--- src/rtl/mem_tester_pkg.sv ---
// Shared definitions for the SRAM soak tester: pattern modes, FSM encoding
// and the 20-bit LFSR used to generate pseudo-random data.
package mem_tester_pkg;

  localparam int LFSR_W = 20;
  // Feedback from bits 19 and 16 (x^20 + x^17 + 1).
  localparam logic [LFSR_W-1:0] LFSR_TAPS = 20'h90000;

  localparam logic [1:0] PAT_LFSR  = 2'd0;
  localparam logic [1:0] PAT_ADDR  = 2'd1;
  localparam logic [1:0] PAT_CHECK = 2'd2;
  localparam logic [1:0] PAT_WALK1 = 2'd3;

  typedef enum logic [2:0] {
    ST_IDLE     = 3'd0,
    ST_WR_START = 3'd1,
    ST_WR_WAIT  = 3'd2,
    ST_RD_START = 3'd3,
    ST_RD_WAIT  = 3'd4,
    ST_PASS_END = 3'd5,
    ST_HALT     = 3'd6
  } state_t;

  function automatic logic [LFSR_W-1:0] lfsr_next(input logic [LFSR_W-1:0] s);
    return {s[LFSR_W-2:0], ^(s & LFSR_TAPS)};
  endfunction

endpackage

--- src/rtl/mem_pattern_gen.sv ---
// Data pattern generator shared by the write and compare phases: an LFSR
// that steps once per transferred word, plus the per-mode pattern mux.
module mem_pattern_gen
  import mem_tester_pkg::*;
#(
  parameter int                DATA_W    = 8,
  parameter int                ADDR_W    = 19,
  parameter logic [LFSR_W-1:0] LFSR_SEED = 20'h1
) (
  input  logic              clk,
  input  logic              rst_n,
  input  logic              load,
  input  logic              step,
  input  logic [1:0]        mode,
  input  logic              inv,
  input  logic [ADDR_W-1:0] idx,
  output logic [DATA_W-1:0] data
);

  logic [LFSR_W-1:0] lfsr_q, lfsr_d;
  logic [DATA_W-1:0] raw;

  always_comb begin
    lfsr_d = lfsr_q;
    if (load) begin
      lfsr_d = LFSR_SEED;
    end else if (step) begin
      lfsr_d = lfsr_next(lfsr_q);
    end
  end

  always_ff @(posedge clk or negedge rst_n) begin
    if (!rst_n) begin
      lfsr_q <= LFSR_SEED;
    end else begin
      lfsr_q <= lfsr_d;
    end
  end

  always_comb begin
    raw = '0;
    case (mode)
      PAT_LFSR:  raw = DATA_W'(lfsr_q);
      PAT_ADDR:  raw = DATA_W'(idx);
      PAT_CHECK: begin
        // Even words give 0xAA.., odd words 0x55..; an odd top bit stays 0.
        for (int i = 0; i < (DATA_W / 2) * 2; i++) begin
          raw[i] = (i % 2 == 0) ? idx[0] : ~idx[0];
        end
      end
      default:   raw = DATA_W'(1) << (int'(idx) % DATA_W);
    endcase
  end

  assign data = raw ^ {DATA_W{inv}};

endmodule

--- src/rtl/mem_pattern_tester.sv ---
// SRAM soak tester: endlessly fills the array with a pattern and reads it
// back, counting mismatches, capturing the first one and counting passes.
module mem_pattern_tester
  import mem_tester_pkg::*;
#(
  parameter int                DATA_W    = 8,
  parameter int                ADDR_W    = 19,
  parameter int                ERRCNT_W  = 16,
  parameter int                PASSCNT_W = 16,
  parameter logic [LFSR_W-1:0] LFSR_SEED = 20'h1
) (
  input  logic                 clk,
  input  logic                 rst_n,
  input  logic                 run,
  input  logic [1:0]           mode,
  input  logic                 invert_odd,
  input  logic                 stop_on_err,
  input  logic                 clr,
  output logic                 sram_start,
  output logic                 sram_rnw,
  input  logic                 sram_stop,
  input  logic                 sram_ready,
  output logic [DATA_W-1:0]    sram_wdat,
  input  logic [DATA_W-1:0]    sram_rdat,
  output logic                 busy,
  output logic                 halted,
  output logic [ERRCNT_W-1:0]  err_cnt,
  output logic [PASSCNT_W-1:0] pass_cnt,
  output logic [ADDR_W-1:0]    err_addr,
  output logic [DATA_W-1:0]    err_exp,
  output logic [DATA_W-1:0]    err_got,
  output logic                 led,
  output logic [2:0]           dbg_state
);

  // Controller handshake: sram_start is a one-cycle request qualified by
  // sram_rnw; each sram_ready transfers exactly one word (write accepted or
  // read data valid on sram_rdat in that cycle) and sram_stop marks the last.

  state_t state_q, state_d;

  logic [ADDR_W-1:0]    idx_q, idx_d;
  logic [1:0]           mode_q, mode_d;
  logic                 inv_q, inv_d;
  logic                 parity_q, parity_d;
  logic                 mis_q, mis_d;
  logic [ADDR_W-1:0]    mis_idx_q, mis_idx_d;
  logic [DATA_W-1:0]    mis_exp_q, mis_exp_d;
  logic [DATA_W-1:0]    mis_got_q, mis_got_d;
  logic [ERRCNT_W-1:0]  err_cnt_q, err_cnt_d;
  logic [PASSCNT_W-1:0] pass_cnt_q, pass_cnt_d;
  logic [ADDR_W-1:0]    err_addr_q, err_addr_d;
  logic [DATA_W-1:0]    err_exp_q, err_exp_d;
  logic [DATA_W-1:0]    err_got_q, err_got_d;
  logic                 led_q, led_d;

  logic              in_start;
  logic              wr_phase;
  logic              xfer;
  logic              rd_xfer;
  logic              halt_req;
  logic [DATA_W-1:0] gen_data;

  assign in_start = (state_q == ST_WR_START) || (state_q == ST_RD_START);
  assign wr_phase = (state_q == ST_WR_START) || (state_q == ST_WR_WAIT);
  assign xfer     = sram_ready && ((state_q == ST_WR_WAIT) || (state_q == ST_RD_WAIT));
  assign rd_xfer  = sram_ready && (state_q == ST_RD_WAIT);
  assign halt_req = mis_q && stop_on_err && !clr;

  mem_pattern_gen #(
    .DATA_W   (DATA_W),
    .ADDR_W   (ADDR_W),
    .LFSR_SEED(LFSR_SEED)
  ) u_gen (
    .clk  (clk),
    .rst_n(rst_n),
    .load (in_start),
    .step (xfer),
    .mode (mode_q),
    .inv  (inv_q && parity_q),
    .idx  (idx_q),
    .data (gen_data)
  );

  always_comb begin
    state_d = state_q;
    case (state_q)
      ST_IDLE:     if (run) state_d = ST_WR_START;
      ST_WR_START: state_d = ST_WR_WAIT;
      ST_WR_WAIT:  if (sram_stop) state_d = ST_RD_START;
      ST_RD_START: state_d = ST_RD_WAIT;
      ST_RD_WAIT: begin
        if (halt_req) state_d = ST_HALT;
        else if (sram_stop) state_d = ST_PASS_END;
      end
      // A mismatch on the final word is only registered here.
      ST_PASS_END: begin
        if (halt_req) state_d = ST_HALT;
        else if (run) state_d = ST_WR_START;
        else state_d = ST_IDLE;
      end
      ST_HALT:     if (clr) state_d = ST_IDLE;
      default:     state_d = ST_IDLE;
    endcase
  end

  always_comb begin
    idx_d      = idx_q;
    mode_d     = mode_q;
    inv_d      = inv_q;
    parity_d   = parity_q;
    mis_d      = 1'b0;
    mis_idx_d  = mis_idx_q;
    mis_exp_d  = mis_exp_q;
    mis_got_d  = mis_got_q;
    err_cnt_d  = err_cnt_q;
    pass_cnt_d = pass_cnt_q;
    err_addr_d = err_addr_q;
    err_exp_d  = err_exp_q;
    err_got_d  = err_got_q;
    led_d      = led_q;

    if (in_start) begin
      idx_d = '0;
    end else if (xfer) begin
      idx_d = idx_q + ADDR_W'(1);
    end

    if (state_q == ST_WR_START) begin
      mode_d = mode;
      inv_d  = invert_odd;
    end

    if (rd_xfer) begin
      mis_d     = (sram_rdat != gen_data);
      mis_idx_d = idx_q;
      mis_exp_d = gen_data;
      mis_got_d = sram_rdat;
    end

    if (state_q == ST_PASS_END) begin
      parity_d   = ~parity_q;
      pass_cnt_d = pass_cnt_q + PASSCNT_W'(1);
      led_d      = ~led_q;
    end

    // Counter and capture act one cycle after the compare.
    if (mis_q) begin
      if (err_cnt_q != '1) err_cnt_d = err_cnt_q + ERRCNT_W'(1);
      if (err_cnt_q == '0) begin
        err_addr_d = mis_idx_q;
        err_exp_d  = mis_exp_q;
        err_got_d  = mis_got_q;
      end
    end

    if (clr) begin
      mis_d      = 1'b0;
      err_cnt_d  = '0;
      pass_cnt_d = '0;
      err_addr_d = '0;
      err_exp_d  = '0;
      err_got_d  = '0;
      led_d      = 1'b0;
    end
  end

  always_ff @(posedge clk or negedge rst_n) begin
    if (!rst_n) begin
      state_q    <= ST_IDLE;
      idx_q      <= '0;
      mode_q     <= PAT_LFSR;
      inv_q      <= 1'b0;
      parity_q   <= 1'b0;
      mis_q      <= 1'b0;
      mis_idx_q  <= '0;
      mis_exp_q  <= '0;
      mis_got_q  <= '0;
      err_cnt_q  <= '0;
      pass_cnt_q <= '0;
      err_addr_q <= '0;
      err_exp_q  <= '0;
      err_got_q  <= '0;
      led_q      <= 1'b0;
    end else begin
      state_q    <= state_d;
      idx_q      <= idx_d;
      mode_q     <= mode_d;
      inv_q      <= inv_d;
      parity_q   <= parity_d;
      mis_q      <= mis_d;
      mis_idx_q  <= mis_idx_d;
      mis_exp_q  <= mis_exp_d;
      mis_got_q  <= mis_got_d;
      err_cnt_q  <= err_cnt_d;
      pass_cnt_q <= pass_cnt_d;
      err_addr_q <= err_addr_d;
      err_exp_q  <= err_exp_d;
      err_got_q  <= err_got_d;
      led_q      <= led_d;
    end
  end

  assign sram_start = in_start;
  assign sram_rnw   = (state_q == ST_RD_START) || (state_q == ST_RD_WAIT);
  // Write data is driven only during the write phase so idle outputs read 0.
  assign sram_wdat  = wr_phase ? gen_data : '0;
  assign busy       = (state_q != ST_IDLE) && (state_q != ST_HALT);
  assign halted     = (state_q == ST_HALT);
  assign err_cnt    = err_cnt_q;
  assign pass_cnt   = pass_cnt_q;
  assign err_addr   = err_addr_q;
  assign err_exp    = err_exp_q;
  assign err_got    = err_got_q;
  assign led        = led_q || (err_cnt_q != '0);
  assign dbg_state  = state_q;

endmodule

--- config.mk ---
export PLATFORM = asap7
export DESIGN_NAME = mem_pattern_tester
export DESIGN_NICKNAME = d
export VERILOG_FILES = /design/src/rtl/mem_tester_pkg.sv /design/src/rtl/mem_pattern_gen.sv /design/src/rtl/mem_pattern_tester.sv
export SDC_FILE = /design/constraint.sdc
export NUM_CORES = 1
export LEC_CHECK = 0
export BUFFER_PORTS_ARGS = -buffer_cell BUFx3_ASAP7_75t_R
export CORE_ASPECT_RATIO = 0.8
export CORE_MARGIN = 1.2
export CORE_UTILIZATION = 40
export CORNER = TC
export DETAILED_ROUTE_END_ITERATION = 12
export PLACE_DENSITY_LB_ADDON = 0.12
export SLEW_MARGIN = 20
export SYNTH_ARGS = -nofsm -noshare
export SYNTH_HDL_FRONTEND = slang
export SYNTH_SLANG_ARGS = --single-unit
export TNS_END_PERCENT = 50
--- constraint.sdc ---
# times in ps, capacitances in fF
create_clock -name clk -period 580 [get_ports clk]
set_input_delay 58 -clock clk [delete_from_list [all_inputs] [get_ports clk]]
set_output_delay 58 -clock clk [all_outputs]
set_load 2 [all_outputs]
==> flow_metrics.py, run 1 <==
metrics = {
    "power": {
        "seq_power_share_pct": 34.6,
        "combPwrFrac_pct": 40.0,
        "p_switching_uw": 392,
        "clkPwrFrac_pct": 25.4,
        "vdd_drop_max_v": 0.00254,
        "internal_power_uw": 719,
        "leakagePower_nw": 101,
        "swShare_pct": 35.3,
        "powerDensity_nw_per_um2": 8400,
    },
    "sta": {
        "clock_skew_ps": 5.83,
        "worst_pin_slew_ps": 229,
        "min_period_ps": 460,
        "max_freq_ghz": 2.17,
        "fin_setup_tns_ps": 0,
        "drv_slew": 0,
        "max-slew-margin-rel_pct": 28.4,
        "setup_viol": 0,
        "hold_slack_ps": 6.88,
        "hold_viol": 0,
        "min_period_over_period_pct": 79.3,
        "rsz0062_at_grt": "no",
    },
    "routing": {
        "viasPerCell": 6.65,
        "m2Wirelength_um": 957,
        "routed-wl-m3_um": 977,
        "drt_drc_violations_left": 0,
        "wirelength_mm": 2.14,
        "first_pass_iters": 4,
        "wl_m4_um": 137,
        "ant_nets": 0,
        "wl_per_cell_um": 1.94,
        "num_vias": 7327,
        "drt_iter0_drc": 152,
    },
    "clock_network": {
        "cts.htree.levels": 4,
        "clock_latency_ps": 86,
        "ctsResizeCount": 0,
        "cts_tree": "built",
        "clock_sinks": 150,
        "cts_root_buffer": "BUFx4",
        "numCtsBuffers": 17,
        "cts_setup_buffers": 0,
        "clk_pin_slew_ps": 15,
        "cts.path.max_buffers": 2,
        "ctsHoldBuffers": 12,
    },
    "grt": {
        "grt_pass1_vias": 6392,
        "grt_max_degree": 78,
        "grt_overflow": 0,
        "grt_pass1_wl_mm": 3.39,
        "grtUsageTotal_pct": 7.30,
    },
    "logic_synthesis": {
        "synth_area_um2": 110,
        "synthArstFlopShare_pct": 100,
        "ys_seq_elements": 150,
        "synth_ff_type": "DFFASRHQNx1",
        "seq_area_frac_synth_pct": 51.7,
        "ys_types": 29,
        "syn_inst": 733,
        "synth_area_per_cell_um2": 0.150,
        "ys_warn_count": 1,
    },
    "floorplan": {
        "start_util_pct": 40.9,
        "rows": 54,
        "core_area_um2": 269,
        "io_pins": 101,
        "die_y_um": 17.2,
        "dieWidth_um": 20.9,
        "die_area_um2": 361,
    },
    "worst_hold_path": {
        "hold_class": "in2reg",
    },
    "job": {
        "maxCapViolCount": 0,
    },
    "layout": {
        "diodes": 0,
        "final_util_pct": 49.1,
        "n_fill_cell": 1430,
        "layout_common_cells": "DFFASRHQNx1, TIEHIx1, BUFx3, NAND2x1, INVx1",
        "area_delta_synth_final_pct": 20.3,
        "layout.nets": 1000,
        "layout-drive-gt1-share_pct": 33.4,
    },
    "critical_path": {
        "crit_fanout": 18,
        "start_kind": "register",
        "critPathKind": "reg2out",
        "endpoint_kind": "primary output",
        "worstPathArrival_ps": 402,
        "crit_required_ps": 522,
    },
    "outcome": {
        "status": "finished, final reports clean",
    },
    "placed_design": {
        "gp_congestion": 0.557,
        "hpwl_mm": 1.50,
        "port_buffers": 100,
    },
}
layout make-up:
type / instances / area, um^2 / area share [%]
inverters: 89 / 3.94 / 2.98
clock inverters: 5 / 0.423 / 0.320
flip-flops and latches: 150 / 56.9 / 43.0
well taps: 108 / 3.15 / 2.38
multi-input cells: 453 / 46.3 / 35.0
clock buffers: 26 / 4.65 / 3.52
tie cells: 150 / 6.56 / 4.96
repair buffers: 121 / 10.5 / 7.91
power groups by stage:
stage	combinational (mW)	sequential [mW]	clock, mW
floorplan	0.383	0.366	0
global placement	0.444	0.391	0
detailed placement	0.444	0.391	0
CTS	0.448	0.386	0.286
global route	0.468	0.390	0.297
finish	0.444	0.385	0.282
cells in the mapped netlist (all sizes together) (13+ instances only):
library cell,n,area [um^2]
AO21,32,2.80
DFFASRHQN,150,56.9
INV,89,3.92
OA211,58,6.77
OA21,13,1.33
NAND2,92,8.05
OR2,16,1.40
AND3,36,3.15
OR4,18,1.84
NOR2,19,1.66
AOI21,20,2.33
AND2,51,4.46
XOR2,14,2.25
BUF,40,2.93
OR3,29,2.54
XNOR2,23,3.70
layer usage:
| metal | track usage (%) | share of wire (%) | vias to the layer above |
|---|---|---|---|
| M2 | 18.8 | 45 | 4137 |
| M6 | 0 | 0 | 0 |
| M1 | - | - | 2771 |
| M7 | 0 | 0 | - |
| M4 | 2.20 | 6.4 | 91 |
| M5 | 1.95 | 3.0 | 0 |
| M3 | 13.1 | 46 | 328 |
flip-flops by register name (all words and copies together) (netlist names):
name	cells
mis_exp_q	8
mis_q	1
dbg_state	3
err_exp	8
mode_q	2
u_gen.lfsr_q	20
err_cnt	16
led_q	1
inv_q	1
idx_q	19
pass_cnt	16
err_got	8
mis_idx_q	19
parity_q	1
err_addr	19
mis_got_q	8
cells by family (layout without fill, tap and decap cells):
| family | count (synthesis) | count (layout) | share of synthesized area, % |
|---|---|---|---|
| xor gates and xnor gates | 37 | 37 | 5.41 |
| AOI/OAI and AO/OA | 145 | 145 | 14.6 |
| other | 1 | 150 | 0.0398 |
| buffers and inverters | 129 | 241 | 6.23 |
| and+or+nand+nor | 271 | 271 | 22.0 |
| DFF | 150 | 150 | 51.7 |
path summary, 6_finish.rpt:
kind | startpoint | endpoint | slack, ps | cells past startpoint
min | clr | err_cnt[15] | 7 | 3
min in group asynchronous | rst_n | err_got[2] | 10 | 2
max | mode_q[0] | sram_wdat[4] | 120 | 6
max in group asynchronous | rst_n | idx_q[7] | 437 | 3
min reg2reg | mis_idx_q[12] | mis_idx_q[12] | 59 | 1
max reg2reg | dbg_state[1] | pass_cnt[15] | 169 | 7
critical path, cell delays in order (launching register included):
cell and delay (ps):
DFFASRHQNx1 113, INVx1 56, OA211x2 44, AO21x1 24, XNOR2x2 35, AND2x2 24
BUFx3 19
metrics by stage:
stage,setup WS [ps],total power [mW],std cells,area (um^2)
floorplan,197,0.748,882,117
global placement,177,0.835,1058,126
detailed placement,173,0.835,1058,126
CTS,120,1.12,1101,132
global route,102,1.16,1102,132
finish,120,1.11,1102,132
(Power assumes the default switching activity.)
==> run 2, diff against run 1 <==
Clock period 580 ps to 480 ps, I/O delays scaled along.
==> flow_metrics.py, run 2 (synthesized netlist as in run 1, its figures left out) <==
metrics = {
    "outcome": {
        "status": "finished, final reports clean",
    },
    "power": {
        "p_total_mw": 1.34,
        "powerDensity_nw_per_um2": 10100,
        "vdd_drop_max_v": 0.00288,
        "leakagePower_nw": 102,
    },
    "critical_path": {
        "worstPathArrival_ps": 385,
        "critPathSlowestCell": "DFFASRHQNx1",
        "crit_required_ps": 432,
        "critPathKind": "reg2out",
        "path_common_cell": "BUFx3",
        "cpPeakStageDelay_ps": 95,
        "endpoint_kind": "primary output",
        "cp_top_family": "flip-flops",
        "crit_chain": "BUFx3 -> OR2x2 -> OA211x2 -> AO21x1 -> XNOR2x2 -> AND2x2 -> BUFx3",
        "start_kind": "register",
        "crit_fanout": 11,
        "worst-path-buf-inv": 2,
    },
    "routing": {
        "num_vias": 7261,
        "wirelength_mm": 2.12,
        "viasPerCell": 6.51,
        "wl_per_cell_um": 1.90,
        "first_pass_iters": 4,
        "ant_nets": 0,
        "drt_iter0_drc": 230,
        "drt_drc_violations_left": 0,
    },
    "sta": {
        "min_period_ps": 433,
        "drv_slew": 0,
        "rsz0062_at_grt": "no",
        "clock_skew_ps": 7.04,
        "fin_setup_tns_ps": 0,
        "max_freq_ghz": 2.31,
        "min_period_over_period_pct": 90.3,
        "setup_viol": 0,
        "worst_pin_slew_ps": 192,
        "hold_viol": 0,
        "max-slew-margin-rel_pct": 40.1,
        "hold_slack_ps": 4.14,
    },
    "clock_network": {
        "ctsResizeCount": 0,
        "clock_latency_ps": 86,
        "cts_setup_buffers": 0,
        "numCtsBuffers": 17,
        "clock_sinks": 150,
        "cts_tree": "built",
        "cts.path.max_buffers": 2,
        "cts.htree.levels": 4,
        "clk_pin_slew_ps": 15,
        "cts_root_buffer": "BUFx4",
    },
    "floorplan": {
        "core_area_um2": 269,
        "die_area_um2": 361,
        "start_util_pct": 40.9,
        "rows": 54,
        "die_y_um": 17.2,
        "dieWidth_um": 20.9,
        "io_pins": 101,
    },
    "grt": {
        "grt_pass1_vias": 6501,
        "grtUsageTotal_pct": 7.28,
        "grt_pass1_wl_mm": 3.37,
        "grt_overflow": 0,
        "grt_max_degree": 67,
    },
    "placed_design": {
        "gp_congestion": 0.549,
        "hpwl_mm": 1.51,
        "port_buffers": 100,
    },
    "layout": {
        "layout.nets": 1013,
        "area_delta_synth_final_pct": 21.1,
        "n_fill_cell": 1465,
        "final_util_pct": 49.5,
        "regMostFlops": "u_gen.lfsr_q",
        "layout-drive-gt1-share_pct": 34.3,
        "largest_reg_flops": 20,
        "diodes": 0,
        "layout_common_cells": "DFFASRHQNx1, TIEHIx1, BUFx3, NAND2x1, INVx1",
    },
    "job": {
        "maxCapViolCount": 0,
    },
    "worst_hold_path": {
        "hold_class": "in2reg",
    },
}
## run 2: cell types whose count changed in the layout (fill, tap and decap cells not counted), sizes merged
cell  before  now
INV       94   98
BUF      147  156
## run 2: metrics by stage
step	setup WS, ps	cells	area, um^2
6_report	46.5	1115	133
3_3_place_gp	76.9	1059	126
2_1_floorplan	97.0	882	117
5_1_grt	31.5	1115	133
3_5_place_dp	72.9	1059	126
4_1_cts	42.3	1114	133
## run 2: repair_timing
item,4_1_cts,5_1_grt
hold endpoints to repair,48,1
setup endpoints to repair,0,0
hold buffers,24,1
## run 2: layout make-up
| type | instances | area [um^2] | share of cell area [%] |
|---|---|---|---|
| sequential | 150 | 56.9 | 42.7 |
| inverter | 89 | 3.94 | 2.95 |
| clock inverter | 9 | 0.816 | 0.613 |
| tap | 108 | 3.15 | 2.36 |
| timing repair buffer | 134 | 11.5 | 8.62 |
| tie | 150 | 6.56 | 4.92 |
| multi-input combinational | 453 | 46.3 | 34.7 |
| clock buffer | 22 | 4.20 | 3.15 |
## run 2: metal layers
layer | global-route usage, % | wire, um
M7 | 0 | 0
M6 | 0 | 0
M5 | 2.27 | 75
M4 | 1.93 | 120
M3 | 13.1 | 966
M2 | 18.8 | 957
## run 2: worst min-delay path, cell delays in order
cell	delay, ps
BUFx2	15
BUFx3	18
AO21x1	20
## run 2: path summary, 6_finish.rpt
path                       slack [ps]  cells past startpoint           from            end
setup / recovery                   47                      7      mode_q[0]   sram_wdat[4]
setup reg to reg                   71                      7   dbg_state[1]   pass_cnt[15]
hold / removal                      4                      3   sram_rdat[4]   mis_got_q[4]
max in group asynchronous         324                      4          rst_n    pass_cnt[1]
hold reg to reg                    59                      1  mis_idx_q[12]  mis_idx_q[12]
min in group asynchronous          11                      3          rst_n     err_got[1]
## run 2: report_power, final
part           internal, mW  total [mW]  switching, mW
clock                 0.188       0.336          0.148
combinational         0.287       0.543          0.255
sequential            0.383       0.461         0.0779
